## config.mk

```make
export PLATFORM = asap7
export DESIGN_NAME = ulpb_host_if
export DESIGN_NICKNAME = d
export VERILOG_FILES = /design/src/rtl/ulpb_host_if_pkg.sv /design/src/rtl/ulpb_host_if_fifo.sv /design/src/rtl/ulpb_host_if.sv
export SDC_FILE = /design/constraint.sdc
export NUM_CORES = 1
export LEC_CHECK = 0
export ABC_AREA = 1
export BUFFER_PORTS_ARGS = -buffer_cell BUFx4_ASAP7_75t_R
export CORE_MARGIN = 1
export CORE_UTILIZATION = 24
export CORNER = TC
export CTS_CLUSTER_SIZE = 30
export DETAILED_ROUTE_END_ITERATION = 8
export PLACE_DENSITY_LB_ADDON = 0.1
export SLEW_MARGIN = 5
export SYNTH_ARGS = -nofsm -noshare
export SYNTH_HDL_FRONTEND = slang
export SYNTH_SLANG_ARGS = --single-unit
```

## constraint.sdc

```tcl
# times in ps, capacitances in fF
create_clock -name CLK -period 437 [get_ports CLK]
set_clock_uncertainty 20 [all_clocks]
set_input_delay 21.85 -clock CLK [delete_from_list [all_inputs] [get_ports CLK]]
set_output_delay 21.85 -clock CLK [all_outputs]
set_load 0.5 [all_outputs]
```

## src/rtl/ulpb_host_if_pkg.sv

```systemverilog
// Shared widths and FSM encodings for the ulpb host-side layer controller.
package ulpb_host_if_pkg;

  localparam int ADDR_WIDTH = 8;
  localparam int DATA_WIDTH = 32;

  // state    | meaning
  // T_IDLE   | buffer accepts writes, waiting for GO
  // T_REQ    | word presented, waiting for node ACK
  // T_ACKLOW | REQ dropped, waiting for ACK to fall
  // T_RESP   | all words handed off (or failed), waiting SUCC/FAIL
  // T_CLR    | RESP_ACK sent, waiting for node to clear SUCC/FAIL
  typedef enum logic [2:0] {T_IDLE, T_REQ, T_ACKLOW, T_RESP, T_CLR} tx_state_t;

  // R_IDLE | waiting for RX_REQ
  // R_HOLD | word taken, ACK held until REQ falls
  typedef enum logic {R_IDLE, R_HOLD} rx_state_t;

endpackage

```

## src/rtl/ulpb_host_if_fifo.sv

```systemverilog
// Shift-register FIFO: head lives in entry 0 so the read port is a flop output.
module ulpb_host_if_fifo
  import ulpb_host_if_pkg::*;
#(
  parameter int WIDTH = 8,
  parameter int DEPTH = 4
) (
  input  logic             CLK,
  input  logic             RESET,
  input  logic             i_push,
  input  logic [WIDTH-1:0] i_din,
  input  logic             i_pop,
  output logic [WIDTH-1:0] o_dout,
  output logic             o_valid,
  output logic             o_full
);

  localparam int AW = $clog2(DEPTH);
  localparam int CW = AW + 1;

  logic [WIDTH-1:0] r_mem [DEPTH];
  logic [CW-1:0]    r_count;
  logic             r_valid;
  logic             r_full;

  logic             w_pop;
  logic             w_push;
  logic [AW-1:0]    w_wr_idx;
  logic [CW-1:0]    w_count_n;

  assign w_pop     = i_pop & r_valid;
  assign w_push    = i_push & (~r_full | w_pop);
  // when popping, the new word lands one slot lower because everything shifts down
  assign w_wr_idx  = r_count[AW-1:0] - AW'(w_pop);
  assign w_count_n = r_count + CW'(w_push) - CW'(w_pop);

  always_ff @(posedge CLK or negedge RESET) begin
    if (!RESET) begin
      for (int i = 0; i < DEPTH; i++) r_mem[i] <= '0;
      r_count <= '0;
      r_valid <= 1'b0;
      r_full  <= 1'b0;
    end else begin
      if (w_pop) begin
        for (int i = 0; i < DEPTH - 1; i++) r_mem[i] <= r_mem[i+1];
      end
      if (w_push) r_mem[w_wr_idx] <= i_din;
      r_count <= w_count_n;
      r_valid <= (w_count_n != '0);
      r_full  <= (w_count_n == CW'(DEPTH));
    end
  end

  assign o_dout  = r_mem[0];
  assign o_valid = r_valid;
  assign o_full  = r_full;

endmodule

```

## src/rtl/ulpb_host_if.sv

```systemverilog
// Host-side ulpb layer controller: sends buffered messages over the TX word
// handshake and collects received words into a FIFO the host drains.
module ulpb_host_if
  import ulpb_host_if_pkg::*;
#(
  parameter int TX_DEPTH = 4,
  parameter int RX_DEPTH = 4
) (
  input  logic                  CLK,
  input  logic                  RESET,
  input  logic                  HOST_TX_WR,
  input  logic [DATA_WIDTH-1:0] HOST_TX_WDATA,
  input  logic [ADDR_WIDTH-1:0] HOST_TX_ADDR,
  input  logic                  HOST_TX_GO,
  output logic                  HOST_TX_BUSY,
  output logic                  HOST_TX_DONE,
  output logic                  HOST_TX_ERR,
  output logic                  HOST_RX_VALID,
  output logic [ADDR_WIDTH-1:0] HOST_RX_ADDR,
  output logic [DATA_WIDTH-1:0] HOST_RX_DATA,
  output logic                  HOST_RX_LAST,
  input  logic                  HOST_RX_RD,
  output logic                  HOST_RX_OVF,
  input  logic                  HOST_RX_OVF_CLR,
  output logic [ADDR_WIDTH-1:0] TX_ADDR,
  output logic [DATA_WIDTH-1:0] TX_DATA,
  output logic                  TX_PEND,
  output logic                  TX_REQ,
  input  logic                  TX_ACK,
  input  logic                  TX_SUCC,
  input  logic                  TX_FAIL,
  output logic                  TX_RESP_ACK,
  input  logic [ADDR_WIDTH-1:0] RX_ADDR,
  input  logic [DATA_WIDTH-1:0] RX_DATA,
  input  logic                  RX_REQ,
  output logic                  RX_ACK,
  input  logic                  RX_PEND
);

  localparam int IW  = $clog2(TX_DEPTH);
  localparam int CW  = IW + 1;
  localparam int RXW = ADDR_WIDTH + DATA_WIDTH + 1;

  logic [DATA_WIDTH-1:0] r_buf [TX_DEPTH];

  tx_state_t             r_tx_state, w_tx_state;
  logic [CW-1:0]         r_cnt, w_cnt;
  logic [IW-1:0]         r_idx, w_idx;
  logic                  r_fail, w_fail;
  logic [ADDR_WIDTH-1:0] r_tx_addr, w_tx_addr;
  logic [DATA_WIDTH-1:0] r_tx_data, w_tx_data;
  logic                  r_tx_pend, w_tx_pend;
  logic                  r_tx_req, w_tx_req;
  logic                  r_resp_ack, w_resp_ack;
  logic                  r_busy, w_busy;
  logic                  r_done, w_done;
  logic                  r_err, w_err;
  logic                  w_buf_we;
  logic                  w_more;
  logic [IW-1:0]         w_idx_inc;

  assign w_idx_inc = r_idx + IW'(1);
  assign w_more    = (CW'(r_idx) + CW'(1)) < r_cnt;

  always_comb begin
    w_tx_state = r_tx_state;
    w_cnt      = r_cnt;
    w_idx      = r_idx;
    w_fail     = r_fail;
    w_tx_addr  = r_tx_addr;
    w_tx_data  = r_tx_data;
    w_tx_pend  = r_tx_pend;
    w_tx_req   = r_tx_req;
    w_resp_ack = 1'b0;
    w_busy     = r_busy;
    w_done     = 1'b0;
    w_err      = r_err;
    w_buf_we   = 1'b0;
    case (r_tx_state)
      T_IDLE: begin
        if (HOST_TX_GO && (r_cnt != '0)) begin
          w_tx_addr  = HOST_TX_ADDR;
          w_idx      = '0;
          w_fail     = 1'b0;
          w_err      = 1'b0;
          w_busy     = 1'b1;
          w_tx_data  = r_buf[0];
          w_tx_pend  = (r_cnt > CW'(1));
          w_tx_req   = 1'b1;
          w_tx_state = T_REQ;
        end else if (HOST_TX_WR && (r_cnt != CW'(TX_DEPTH))) begin
          w_buf_we = 1'b1;
          w_cnt    = r_cnt + CW'(1);
        end
      end
      T_REQ: begin
        if (TX_ACK || TX_FAIL) begin
          w_tx_req   = 1'b0;
          w_fail     = r_fail | TX_FAIL;
          w_tx_state = T_ACKLOW;
        end
      end
      T_ACKLOW: begin
        w_fail = r_fail | TX_FAIL;
        if (!TX_ACK) begin
          if (!w_fail && w_more) begin
            w_idx      = w_idx_inc;
            w_tx_data  = r_buf[w_idx_inc];
            w_tx_pend  = (CW'(r_idx) + CW'(2)) < r_cnt;
            w_tx_req   = 1'b1;
            w_tx_state = T_REQ;
          end else begin
            w_tx_state = T_RESP;
          end
        end
      end
      T_RESP: begin
        if (TX_SUCC || TX_FAIL) begin
          w_resp_ack = 1'b1;
          w_err      = TX_FAIL | r_fail;
          w_tx_state = T_CLR;
        end
      end
      T_CLR: begin
        if (!TX_SUCC && !TX_FAIL) begin
          w_done     = 1'b1;
          w_busy     = 1'b0;
          w_cnt      = '0;
          w_tx_pend  = 1'b0;
          w_tx_state = T_IDLE;
        end
      end
      default: w_tx_state = T_IDLE;
    endcase
  end

  always_ff @(posedge CLK or negedge RESET) begin
    if (!RESET) begin
      r_tx_state <= T_IDLE;
      r_cnt      <= '0;
      r_idx      <= '0;
      r_fail     <= 1'b0;
      r_tx_addr  <= '0;
      r_tx_data  <= '0;
      r_tx_pend  <= 1'b0;
      r_tx_req   <= 1'b0;
      r_resp_ack <= 1'b0;
      r_busy     <= 1'b0;
      r_done     <= 1'b0;
      r_err      <= 1'b0;
    end else begin
      r_tx_state <= w_tx_state;
      r_cnt      <= w_cnt;
      r_idx      <= w_idx;
      r_fail     <= w_fail;
      r_tx_addr  <= w_tx_addr;
      r_tx_data  <= w_tx_data;
      r_tx_pend  <= w_tx_pend;
      r_tx_req   <= w_tx_req;
      r_resp_ack <= w_resp_ack;
      r_busy     <= w_busy;
      r_done     <= w_done;
      r_err      <= w_err;
    end
  end

  // buffer contents are only meaningful below r_cnt, so no reset needed
  always_ff @(posedge CLK) begin
    if (w_buf_we) r_buf[r_cnt[IW-1:0]] <= HOST_TX_WDATA;
  end

  assign HOST_TX_BUSY = r_busy;
  assign HOST_TX_DONE = r_done;
  assign HOST_TX_ERR  = r_err;
  assign TX_ADDR      = r_tx_addr;
  assign TX_DATA      = r_tx_data;
  assign TX_PEND      = r_tx_pend;
  assign TX_REQ       = r_tx_req;
  assign TX_RESP_ACK  = r_resp_ack;

  rx_state_t        r_rx_state, w_rx_state;
  logic             r_rx_ack, w_rx_ack;
  logic             r_ovf, w_ovf;
  logic             w_ovf_set;
  logic             w_push;
  logic             w_fifo_full;
  logic             w_fifo_valid;
  logic [RXW-1:0]   w_head;

  always_comb begin
    w_rx_state = r_rx_state;
    w_rx_ack   = r_rx_ack;
    w_push     = 1'b0;
    w_ovf_set  = 1'b0;
    case (r_rx_state)
      R_IDLE: begin
        if (RX_REQ) begin
          if (!w_fifo_full) begin
            w_push     = 1'b1;
            w_rx_ack   = 1'b1;
            w_rx_state = R_HOLD;
          end else begin
            w_ovf_set = 1'b1;
          end
        end
      end
      R_HOLD: begin
        if (!RX_REQ) begin
          w_rx_ack   = 1'b0;
          w_rx_state = R_IDLE;
        end
      end
      default: w_rx_state = R_IDLE;
    endcase
    w_ovf = (r_ovf & ~HOST_RX_OVF_CLR) | w_ovf_set;
  end

  always_ff @(posedge CLK or negedge RESET) begin
    if (!RESET) begin
      r_rx_state <= R_IDLE;
      r_rx_ack   <= 1'b0;
      r_ovf      <= 1'b0;
    end else begin
      r_rx_state <= w_rx_state;
      r_rx_ack   <= w_rx_ack;
      r_ovf      <= w_ovf;
    end
  end

  ulpb_host_if_fifo #(
    .WIDTH (RXW),
    .DEPTH (RX_DEPTH)
  ) u_rx_fifo (
    .CLK     (CLK),
    .RESET   (RESET),
    .i_push  (w_push),
    .i_din   ({RX_ADDR, RX_DATA, ~RX_PEND}),
    .i_pop   (HOST_RX_RD),
    .o_dout  (w_head),
    .o_valid (w_fifo_valid),
    .o_full  (w_fifo_full)
  );

  assign RX_ACK        = r_rx_ack;
  assign HOST_RX_OVF   = r_ovf;
  assign HOST_RX_VALID = w_fifo_valid;
  assign HOST_RX_ADDR  = w_head[RXW-1 -: ADDR_WIDTH];
  assign HOST_RX_DATA  = w_head[DATA_WIDTH:1];
  assign HOST_RX_LAST  = w_head[0];

endmodule

```

Word level (Yosys, flattened, before mapping) --
Memory sizes are Yosys's and may differ from the RTL's. Cells that the tools add are included.
Cells by class: $add $sub $neg 7, order comparisons 5, equality and inequality tests 17, mux-type cells 60, bitwise logic cells 11, reduce and logical (&&, ||, !) cells 28
Operators with widths (count):
- $bwmux 164 | 1
- $mux 164 | 1
- $mux 123 | 1
- $mux 32 | 3
- $demux 41 s2 | 1
- $pmux 32 s2 | 1
- $mux 41 | 1
- $mux 1 | 30
- $ne 2x2->1 const B | 11
- $mux 3 | 7
- $pmux 3 s5 | 1
- $reduce_and 5->1 | 3
- $reduce_and 3->1 | 4
- $reduce_bool 3->1 | 4
- $pmux 1 s3 | 3
- $mux 2 | 4
- $pmux 1 s2 | 4
- $reduce_and 4->1 | 2
- $eq 3x2->1 const B | 2
- $eq 3x3->1 const B | 2
- $lt 3x3->1 | 2
- $pmux 3 s2 | 1
- $reduce_bool 2->1 | 3
- $logic_and 1x1->1 | 5
- 21 further kinds | 31
Word-level totals: register bits 227, bits in writable memories 128, input port bits 91, output and inout port bits 90, word-level logic and storage cells 151, memories 1
Memories:
- r_buf | words 4, bits a word 32, read ports 2, clocked after Yosys merged registers in 0, write ports 1, line ulpb_host_if.sv:44 | logic [DATA_WIDTH-1:0] r_buf [TX_DEPTH];

Logic depth before layout (Yosys ltp) --
Gate-level depths: netlist of the first run.
word-level depth 9, gate-level depth with buffers 11, mapped depth without buffers 9

Cells and area by module --
From an unflattened synthesis of the first run, not the netlist that was laid out.
Second synthesis, totals: cell total of the unflattened synthesis 2079, area, all modules 283.100 um^2
Modules (own cells, without submodules):
- ulpb_host_if_fifo | instances 1, cells each 1195, area each 156.458 um^2, sequential area each 64.065 um^2
- ulpb_host_if | instances 1, cells each 884, area each 126.642 um^2, sequential area each 59.311 um^2

Least setup slack after synthesis of the first run --
No wires, ideal clock.
kind flip-flop to flip-flop, start reg u_rx_fifo.r_valid, in the netlist u_rx_fifo.o_valid, end reg u_rx_fifo.r_valid, in the netlist u_rx_fifo.o_valid, library setup time 8.6 ps, data arrival time 284.6 ps, data required time 408.4 ps, path slack 123.8 ps, cell stages (with the launch flop) 10, path buffers 0, clock period less this slack 313.2 ps, path through DFFASRHQNx1 -> INVx3 -> NAND2x2 -> XOR2x2 -> NAND2x2 -> FAx1 -> XOR2x2 -> XOR2x2 -> INVx1 -> OR3x1
On the way: longest elaborated chain between the ends 6
RTL lines:
- start, declared | line ulpb_host_if_fifo.sv:23 | logic r_valid;
- start signal, assigned | line ulpb_host_if_fifo.sv:49 | r_valid <= (w_count_n != '0);
- $and 1x1->1 * | line ulpb_host_if_fifo.sv:31 | assign w_pop = i_pop & r_valid;
- $or 1x1->1 | line ulpb_host_if_fifo.sv:32 | assign w_push = i_push & (~r_full | w_pop);
- $and 1x1->1 | line ulpb_host_if_fifo.sv:32
- $add 3x1->3 | line ulpb_host_if_fifo.sv:35 | assign w_count_n = r_count + CW'(w_push) - CW'(w_pop);
- $sub 3x1->3 * | line ulpb_host_if_fifo.sv:35
- net u_rx_fifo.w_count_n[2] | line ulpb_host_if_fifo.sv:29 | logic [CW-1:0] w_count_n;
- $reduce_bool 3->1 * | line ulpb_host_if_fifo.sv:49
The timed path passes the listed nets; every way through them passes the cells marked *. A chain may end at the register's enable or synchronous reset.

Worst setup path in the final report of the first run --
start reg r_tx_state[0], end mem r_buf[2][18]
On the way: longest elaborated chain between the ends 4
RTL lines:
- start, declared | line ulpb_host_if.sv:46 | tx_state_t r_tx_state, w_tx_state;
- start signal, assigned | line ulpb_host_if.sv:152 | r_tx_state <= w_tx_state;
- $logic_not 3->1 | line ulpb_host_if.sv:79 | case (r_tx_state)
- $mux 1 | line ulpb_host_if.sv:79
- $mux 1 | line ulpb_host_if.sv:169 | if (w_buf_we) r_buf[r_cnt[IW-1:0]] <= HOST_TX_WDATA;
- $mux 1 (implied by the code) | line ulpb_host_if.sv:169
- end, declared | line ulpb_host_if.sv:44
Every way passes these cells.

==> summary.txt, run 1 <==
Cells after synthesis: 2338
Max-slew headroom: 40.01%
Buf/Inv on CP: 3
Crit-path leading delay family: buffers and inverters
Non-filler cells, final: 3490
Worst-margin pin slew: 192.0 ps
CP cell instances: NAND3x2 -> AOI21x1 -> BUFx2 -> AND2x4 -> BUFx3 -> AO21x1 -> OAI21x1 -> BUFx2
CP endpoint kind: register
Mapped cell area: 300.2 um2
Final HPWL DP: 4.726 mm
Crit-path max cell delay: 92 ps
Final instance area: 376.2 um2
Net Sw Frac: 40.66%
Worst slack, placed: 66.58 ps
Placed cell count: 2950
Pwr/cell area: 15450 nW/um2
Cell count along the critical path: 8
Sequential share of power: 34.3%
M3 WL: 3.903 mm
P_int: 3.450 mW
Leakage: 268.9 nW
Final Util: 30.35%
Critical path class: reg2reg
RR Startpoint: r_tx_state[0]$_DFFE_PN0P_
ANT nets after route: 0
Total track usage: 6.606%
Initial Util: 24.22%
Root Driver: BUFx8
CP endpoint: r_buf[2][18]$_DFFE_PP_
NetSw: 2.364 mW
TritonCTS clock tree: built
Slew Viols, Final: 0
Die Span X: 37.37 um
Critical Path Source: r_tx_state[0]$_DFFE_PN0P_
Startpoint types: register
Die Area: 1396 um2
Asr flop ratio synth: 63.94%
HP Class: in2async
M2 wire length: 3.273 mm
Library cells used by synthesis: 34
Critical path peak fanout: 48
Setup Viol. Count Final: 0
Arrival time at the worst endpoint: 472 ps
Outcome: finished clean
Max-capacitance violation count: 0
Grt total ovfl: 0
Total clock sinks: 355
Final wirelength: 7.702 mm
Total CTS buffers: 25
Post-placement cell area: 330.1 um2
Number of global-route vias before repair: 20.56k
Post-synth top flop: DFFASRHQNx1
Die Ht: 37.37 um
Ys Warns: 1
Clock transition at path regs: 16 ps
Global-route wire length before repair: 11.62 mm
Period utilization: 93.55%
FF-to-FF End: r_buf[2][18]$_DFFE_PP_
DRT iter0 DRCs: 275
H-Tree Level Count: 1
Fill count: 5877
Setup tns final: 0 ps
Total number of vias: 21.09k
Post-synth top area cell: DFFASRHQNx1
Slowest CP cell: DFFASRHQNx1
Synth top area share: 28.66%
Per-cell routed wire length: 2.207 um
Synth cell count leaders: NAND2x1 (500), NOR2x1 (406), INVx1 (312)
Final #Nets: 3238
RSZ-0062 raised after global routing: no
Combinational share of power: 51.3%
Achievable Freq: 2446 MHz
R2R cell count: 8
R2R Setup Slk: 28 ps
DRC viols: 0
M4 WL: 353 um
DR pass1 iterations: 4
Post-layout power: 5.814 mW
Top-count cell post-synth: NAND2x1
Layout area overhead: 25.32%
Avg Inst Size Synth: 0.1284 um2
Most frequent cell on the critical path: BUFx2
Clock power share: 14.3%
Final min period: 408.8 ps
Sequential fraction of the synthesis area: 41.10%
Core area: 1240 um2
Yosys reg bits: 355
IO Port Bufs: 180
Inserted Diodes: 0
Max VDD drop: 0.004407 V
Via density: 6.044
Max clock buf depth: 3
Final worst slack: 28.19 ps
Largest net degree at the start of global routing: 83
Worst skew pair latency: 101 ps
Hold Slack: 5.557 ps
RD Place Congestion: 0.5252
Share of cells above drive strength 1: 27.31%
Critical path required time: 500 ps
Fin. Hold Viols: 0
Rows: 130
Synth area leaders: DFFASRHQNx1 (29%), NAND2x1 (15%), DFFHQNx1 (12%)
IO Count: 181
==> worst reg2reg max path, stage delays in order, from the launching register on <==
cell and delay [ps]:
DFFASRHQNx1 92, NAND3x2 47, AOI21x1 23, BUFx2 27
AND2x4 29, BUFx3 55, AO21x1 68, OAI21x1 9
BUFx2 21
==> sequential cells by signal (all words and copies together) (netlist names), 2 cells and up <==
| name | flops |
|---|---|
| TX_DATA | 32 |
| r_idx | 2 |
| r_buf | 128 |
| u_rx_fifo.r_mem | 123 |
| u_rx_fifo.r_count | 3 |
| TX_ADDR | 8 |
| r_cnt | 3 |
| r_tx_state | 3 |
| u_rx_fifo.o_dout | 41 |
==> worst min-delay path by stage <==
stage,end,slack (ps),cells after the start
finish,u_rx_fifo.o_dout[25]$_DFF_PN0_,6,6
global route,u_rx_fifo.r_mem[19]$_DFFE_PN0P_,2,6
CTS,TX_ADDR[0]$_DFFE_PN0P_,0.02,7
detailed placement,u_rx_fifo.o_dout[25]$_DFF_PN0_,16,1
global placement,u_rx_fifo.o_dout[25]$_DFF_PN0_,17,1
floorplan,HOST_RX_OVF$_DFF_PN0_,-19,0
==> cell usage in the layout (no fill, tap or decap), types with 9 or more instances in the layout <==
cell type	netlist	layout
INVx1	312	310
DFFASRHQNx1	227	227
NAND3x1	100	100
NOR2x1	406	406
AO21x1	145	145
DFFHQNx1	128	128
TIEHIx1	1	227
BUFx3	51	27
AND2x2	48	48
BUFx10	0	9
OAI21x1	181	181
NAND2x1	500	500
BUFx2	105	499
BUFx6f	14	28
AOI21x1	33	33
BUFx4	0	179
AOI22x1	32	32
BUFx16f	0	22
==> power by group through the flow <==
stage,Combinational (mW),Clock (mW),Sequential [mW]
final,2.99,0.832,2.00
after global routing,3.18,0.884,2.02
after CTS,3.03,0.856,2.00
after detailed placement,2.80,0,2.03
after floorplan,2.38,0,1.98
after global placement,2.79,0,2.02
==> cell families (layout without fill, tap and decap cells) <==
family | count (synthesis) | in the layout | synth area share (%)
AND/OR/NAND/NOR | 1074 | 1074 | 34.07
buffers and inverters | 495 | 1095 | 9.679
AO/OA/AOI/OAI | 403 | 403 | 14.59
flip-flops | 355 | 355 | 41.10
XOR/XNOR | 9 | 9 | 0.4856
adder cells (fa/ha/maj) | 1 | 1 | 0.06799
other | 1 | 227 | 0.01457
==> cell type report <==
cell class	count	area, um2	area share (%)
Clock buffer	39	9.492	2.523
Clock inverter	6	0.4811	0.1279
Inverter	317	14.00	3.720
Multi-Input combinational cell	1487	147.7	39.27
Sequential cell	355	123.4	32.79
Tap cell	326	9.506	2.527
Tie cell	227	9.929	2.639
Timing Repair Buffer	733	61.72	16.40
==> layer usage <==
layer  global-route usage [%]  up-vias
M3                      14.43      597
M1                          -     8467
M6                          0        0
M2                      15.25    11890
M4                      1.240      137
M7                          0        -
M5                     0.9490        2
==> what timing repair did <==
item / 4_1_cts / 5_1_grt
hold buffers: 495 / 0
hold endpoints to repair: 491 / 0
setup buffers: 0 / 0
Note: power is estimated with default switching activity, not from simulation.
==> inputs of run 2 (changes only) <==
Settings changed: RECOVER_POWER set to 100.
==> summary.txt, run 2 (same netlist as run 1, synthesis figures left out) <==
Largest register FFs: 128 (unchanged)
Period utilization: 94.76% (+1.2 points)
Setup Viol. Count Final: 0 (unchanged)
Total track usage: 6.606% (unchanged)
DRC viols: 0 (unchanged)
Final instance area: 375.2 um2 (-0.29%)
DR pass1 iterations: 4 (unchanged)
Core area: 1240 um2 (unchanged)
Hold Slack: 8.047 ps (+2.490 ps)
Die Span X: 37.37 um (unchanged)
Post-placement cell area: 330.1 um2 (unchanged)
Per-cell routed wire length: 2.206 um (about the same)
Largest net degree at the start of global routing: 83 (unchanged)
Initial Util: 24.22% (unchanged)
Failing checks: max-capacitance violations, max-slew violations
Leakage: 266.8 nW (-0.77%)
Outcome: finished with violations
Final #Nets: 3238 (unchanged)
Worst slack, placed: 66.58 ps (unchanged)
Startpoint types: register
Via density: 6.040 (about the same)
Post-layout power: 5.804 mW (-0.19%)
Setup bufs post-CTS: 0 (unchanged)
Clock transition at path regs: 17 ps (about the same)
Non-filler cells, final: 3490 (unchanged)
Final min period: 414.1 ps (+5.282 ps)
RSZ-0062 raised after global routing: no
ANT nets after route: 0 (unchanged)
Post-cts hold buffer count: 495 (unchanged)
Max-slew headroom: -18.41% (-58 points)
Die Ht: 37.37 um (unchanged)
HP Class: in2reg
Worst-margin pin slew: 378.9 ps (+187.0 ps)
Total clock sinks: 355 (unchanged)
Final HPWL DP: 4.726 mm (unchanged)
RD Place Congestion: 0.5252 (unchanged)
Placed cell count: 2950 (unchanged)
Rows: 130 (unchanged)
Max VDD drop: 0.004403 V (about the same)
Inserted Diodes: 0 (unchanged)
Final worst slack: 22.91 ps (-5.282 ps)
Number of global-route vias before repair: 20.56k (unchanged)
H-Tree Level Count: 1 (unchanged)
Critical path required time: 500 ps (about the same)
Total number of vias: 21.08k (-0.076%)
Share of cells above drive strength 1: 27.12% (-0.19 points)
Layout area overhead: 24.96%
Worst skew pair latency: 102 ps (about the same)
Die Area: 1396 um2 (unchanged)
Global-route wire length before repair: 11.62 mm (unchanged)
Final wirelength: 7.699 mm (about the same)
Max-capacitance violation count: 1 (+1)
Root Driver: BUFx8
Critical path class: reg2reg
Arrival time at the worst endpoint: 477 ps (+5 ps)
Commonest non-fill, non-tap cells in the layout: BUFx2 (508), NAND2x1 (502), NOR2x1 (407), INVx1 (312)
DRT iter0 DRCs: 280 (+1.8%)
Max clock buf depth: 3 (unchanged)
Achievable Freq: 2415 MHz (-1.3%)
Final Util: 30.26% (-0.087 points)
Critical path peak fanout: 48 (unchanged)
IO Port Bufs: 180 (unchanged)
Total CTS buffers: 25 (unchanged)
TritonCTS clock tree: built
Slew Viols, Final: 202 (+202)
Fin. Hold Viols: 0 (unchanged)
Most common cell after layout, fill and taps aside: BUFx2
Pwr/cell area: 15470 nW/um2 (+0.10%)
CP endpoint kind: register
Grt total ovfl: 0 (unchanged)
IO Count: 181 (unchanged)
Setup tns final: 0 ps (unchanged)
run 2: cell type report:
class / instances / area (um2)
Multi-Input combinational cell: 1487 / 147.4
Fill cell: 5883 / 864.4
Timing Repair Buffer: 733 / 60.99
Clock buffer: 39 / 9.492
Clock inverter: 6 / 0.4811
Inverter: 317 / 13.95
Tap cell: 326 / 9.506
Sequential cell: 355 / 123.4
Tie cell: 227 / 9.929
run 2: worst paths after layout:
kind | startpoint | end | slack (ps) | depth (start not counted)
max | r_tx_state[0]$_DFFE_PN0P_ | r_buf[2][18]$_DFFE_PP_ | 23 | 8
min | HOST_TX_WDATA[16] | r_buf[3][16]$_DFFE_PP_ | 8 | 7
max reg2reg | r_tx_state[0]$_DFFE_PN0P_ | r_buf[2][18]$_DFFE_PP_ | 23 | 8
min reg2reg | r_buf[0][1]$_DFFE_PP_ | r_buf[0][1]$_DFFE_PP_ | 45 | 2
max in group asynchronous | RESET | u_rx_fifo.o_dout[3]$_DFF_PN0_ | 125 | 7
min in group asynchronous | RESET | r_idx[1]$_DFFE_PN0P_ | 25 | 6
run 2: power by group:
| part | switching (mW) | internal [mW] |
|---|---|---|
| clock network | 0.380 | 0.453 |
| registers | 0.275 | 1.72 |
| logic | 1.70 | 1.28 |
run 2: per-layer routing:
| metal | GRT usage [%] | vias to the layer above | wire [um] |
|---|---|---|---|
| M7 | 0 | - | 0 |
| M6 | 0 | 0 | 0 |
| M5 | 0.9490 | 2 | 172 |
| M4 | 1.240 | 137 | 361 |
| M3 | 14.43 | 600 | 3902 |
| M2 | 15.25 | 11870 | 3262 |
| M1 | - | 8468 | - |
run 2: critical path: stages, from the launching register on:
cell and delay [ps]:
DFFASRHQNx1 88, NAND3x1 54, AOI21x1 24, BUFx2 28
AND2x4 28, BUFx3 53, AO21x1 46, OAI21x1 9
BUFx2 21
==> inputs of run 3 (changes only) <==
Clock period 437 ps to 490 ps, I/O delays scaled along.
==> summary.txt, run 3 (same netlist as run 1, synthesis figures left out) <==
Outcome: finished clean
Setup tns final: 0 ps (unchanged)
Final HPWL DP: 4.741 mm (+0.30%)
Final instance area: 371.4 um2 (-1.0%)
Total number of vias: 21.18k (+0.49%)
Leakage: 260.4 nW (-2.4%)
Slew Viols, Final: 0 (-100%)
Via density: 6.125 (+1.4%)
H-Tree Level Count: 1 (unchanged)
HP Class: in2reg
Final min period: 450.0 ps (+35.95 ps)
DR pass1 iterations: 4 (unchanged)
Critical path required time: 559 ps (+59 ps)
Number of global-route vias before repair: 20.30k (-1.3%)
Final wirelength: 7.903 mm (+2.6%)
Achievable Freq: 2222 MHz (-8.0%)
Layout area overhead: 23.70%
Core area: 1240 um2 (unchanged)
Largest register FFs: 128 (unchanged)
Commonest non-fill, non-tap cells in the layout: NAND2x1 (505), BUFx2 (499), NOR2x1 (407), INVx1 (312)
IO Port Bufs: 180 (unchanged)
Critical Path Source: r_cnt[0]$_DFFE_PN0P_
IO Count: 181 (unchanged)
RD Place Congestion: 0.5184 (-1.3%)
Die Area: 1396 um2 (unchanged)
Startpoint types: register
Total clock sinks: 355 (unchanged)
Clock transition at path regs: 16 ps (about the same)
Post-cts resize count: 0
Max-slew headroom: 12.37% (+31 points)
Post-placement cell area: 328.2 um2 (-0.57%)
Final Util: 29.96% (-0.31 points)
RSZ-0062 raised after global routing: no
Post-layout power: 5.127 mW (-12%)
Die Ht: 37.37 um (unchanged)
Hold_sp: TX_FAIL
Sequential share of power: 34.7% (+0.3 points)
Largest net degree at the start of global routing: 83 (unchanged)
Non-filler cells, final: 3458 (-0.92%)
Period utilization: 91.85% (-2.9 points)
NetSw: 2.094 mW (-11%)
R2R Setup Slk: 40 ps (+17 ps)
Worst-margin pin slew: 280.4 ps (-98.49 ps)
Net Sw Frac: 40.84% (+0.24 points)
Max-capacitance violation count: 0 (-1)
CP endpoint kind: register
Post-cts hold buffer count: 473 (-4.4%)
RR Startpoint: r_cnt[0]$_DFFE_PN0P_
Critical path peak fanout: 26 (-46%)
Max VDD drop: 0.003996 V (-9.2%)
Worst skew pair latency: 99 ps (-3 ps)
Share of cells above drive strength 1: 26.28% (-0.84 points)
Initial Util: 24.22% (unchanged)
ANT nets after route: 0 (unchanged)
Setup Viol. Count Final: 0 (unchanged)
Global-route wire length before repair: 11.89 mm (+2.3%)
Inserted Diodes: 0 (unchanged)
Rows: 130 (unchanged)
Die Span X: 37.37 um (unchanged)
Max clock buf depth: 3 (unchanged)
Combinational share of power: 51.0% (-0.3 points)
Per-cell routed wire length: 2.285 um (+3.6%)
Final #Nets: 3206 (-0.99%)
Clock power share: 14.2% (about the same)
P_int: 3.033 mW (-12%)
Fin. Hold Viols: 0 (unchanged)
Arrival time at the worst endpoint: 519 ps (+42 ps)
Grt total ovfl: 0 (unchanged)
Critical path class: reg2reg
TritonCTS clock tree: built
Total CTS buffers: 24 (-4.0%)
Pwr/cell area: 13810 nW/um2 (-11%)
Most common cell after layout, fill and taps aside: NAND2x1
Root Driver: BUFx8
Total track usage: 6.787% (+0.18 points)
Setup bufs post-CTS: 0 (unchanged)
Placed cell count: 2941 (-0.31%)
DRC viols: 0 (unchanged)
DRT iter0 DRCs: 289 (+3.2%)
[run 3: changes by cell type in the layout (fill, tap and decap cells not counted)]
cell and change:
BUFx3 -10, BUFx2 -9, BUFx6f -8, BUFx10 -7, BUFx8 +4, NAND2x1 +3, NAND2x2 -3, BUFx4f -2
BUFx5 +2, INVx4 -1, INVx5 -1
[run 3: critical path, stage by stage, from the launching register on]
cell and delay [ps]:
DFFASRHQNx1 91, AND2x4 56, INVx1 20, OA21x2 30, AND2x4 25, NAND2x1 91, BUFx6f 58, OAI21x1 14
BUFx2 20
[run 3: area by class of cell]
| class | count | area, um2 |
|---|---|---|
| clock buffers | 40 | 9.477 |
| clock inverters | 4 | 0.2916 |
| fillers | 5881 | 868.2 |
| inverters | 317 | 13.95 |
| multi-input cells | 1487 | 147.3 |
| flip-flops and latches | 355 | 123.4 |
| well taps | 326 | 9.506 |
| tie cells | 227 | 9.929 |
| repair buffers | 702 | 57.58 |
[run 3: power groups by stage]
| stage | Clock, mW | Combinational, mW | Sequential [mW] |
|---|---|---|---|
| final | 0.730 | 2.62 | 1.78 |
| after CTS | 0.754 | 2.67 | 1.78 |
| after floorplan | 0 | 2.12 | 1.76 |
| after detailed placement | 0 | 2.48 | 1.81 |
| after global routing | 0.779 | 2.79 | 1.80 |
| after global placement | 0 | 2.47 | 1.81 |
[run 3: worst paths after layout]
check | end | cells past startpoint
worst min-delay path | r_fail$_DFFE_PN0P_ | 6
max in group asynchronous | r_cnt[1]$_DFFE_PN0P_ | 7
min in group asynchronous | u_rx_fifo.r_mem[67]$_DFF_PN0_ | 6
worst max-delay path | r_buf[2][6]$_DFFE_PP_ | 8
worst min register to register | TX_REQ$_DFFE_PN0P_ | 3
worst max register to register | r_buf[2][6]$_DFFE_PP_ | 8
[run 3: per-stage QoR]
step	hold slack [ps]	worst slack (ps)
CTS	0.07896	58.36
global route	2.540	22.52
floorplan	-16.66	176.8
finish	6.499	39.96
global placement	6.237	97.01
detailed placement	6.235	96.50
[run 3: per-layer routing]
| layer | wire length [um] | share of wire [%] | global-route usage (%) |
|---|---|---|---|
| M7 | 0 | 0 | 0 |
| M6 | 0 | 0 | 0 |
| M5 | 160 | 2.0 | 1.023 |
| M4 | 411 | 5.2 | 1.164 |
| M3 | 3990 | 50 | 14.60 |
| M2 | 3340 | 42 | 15.99 |
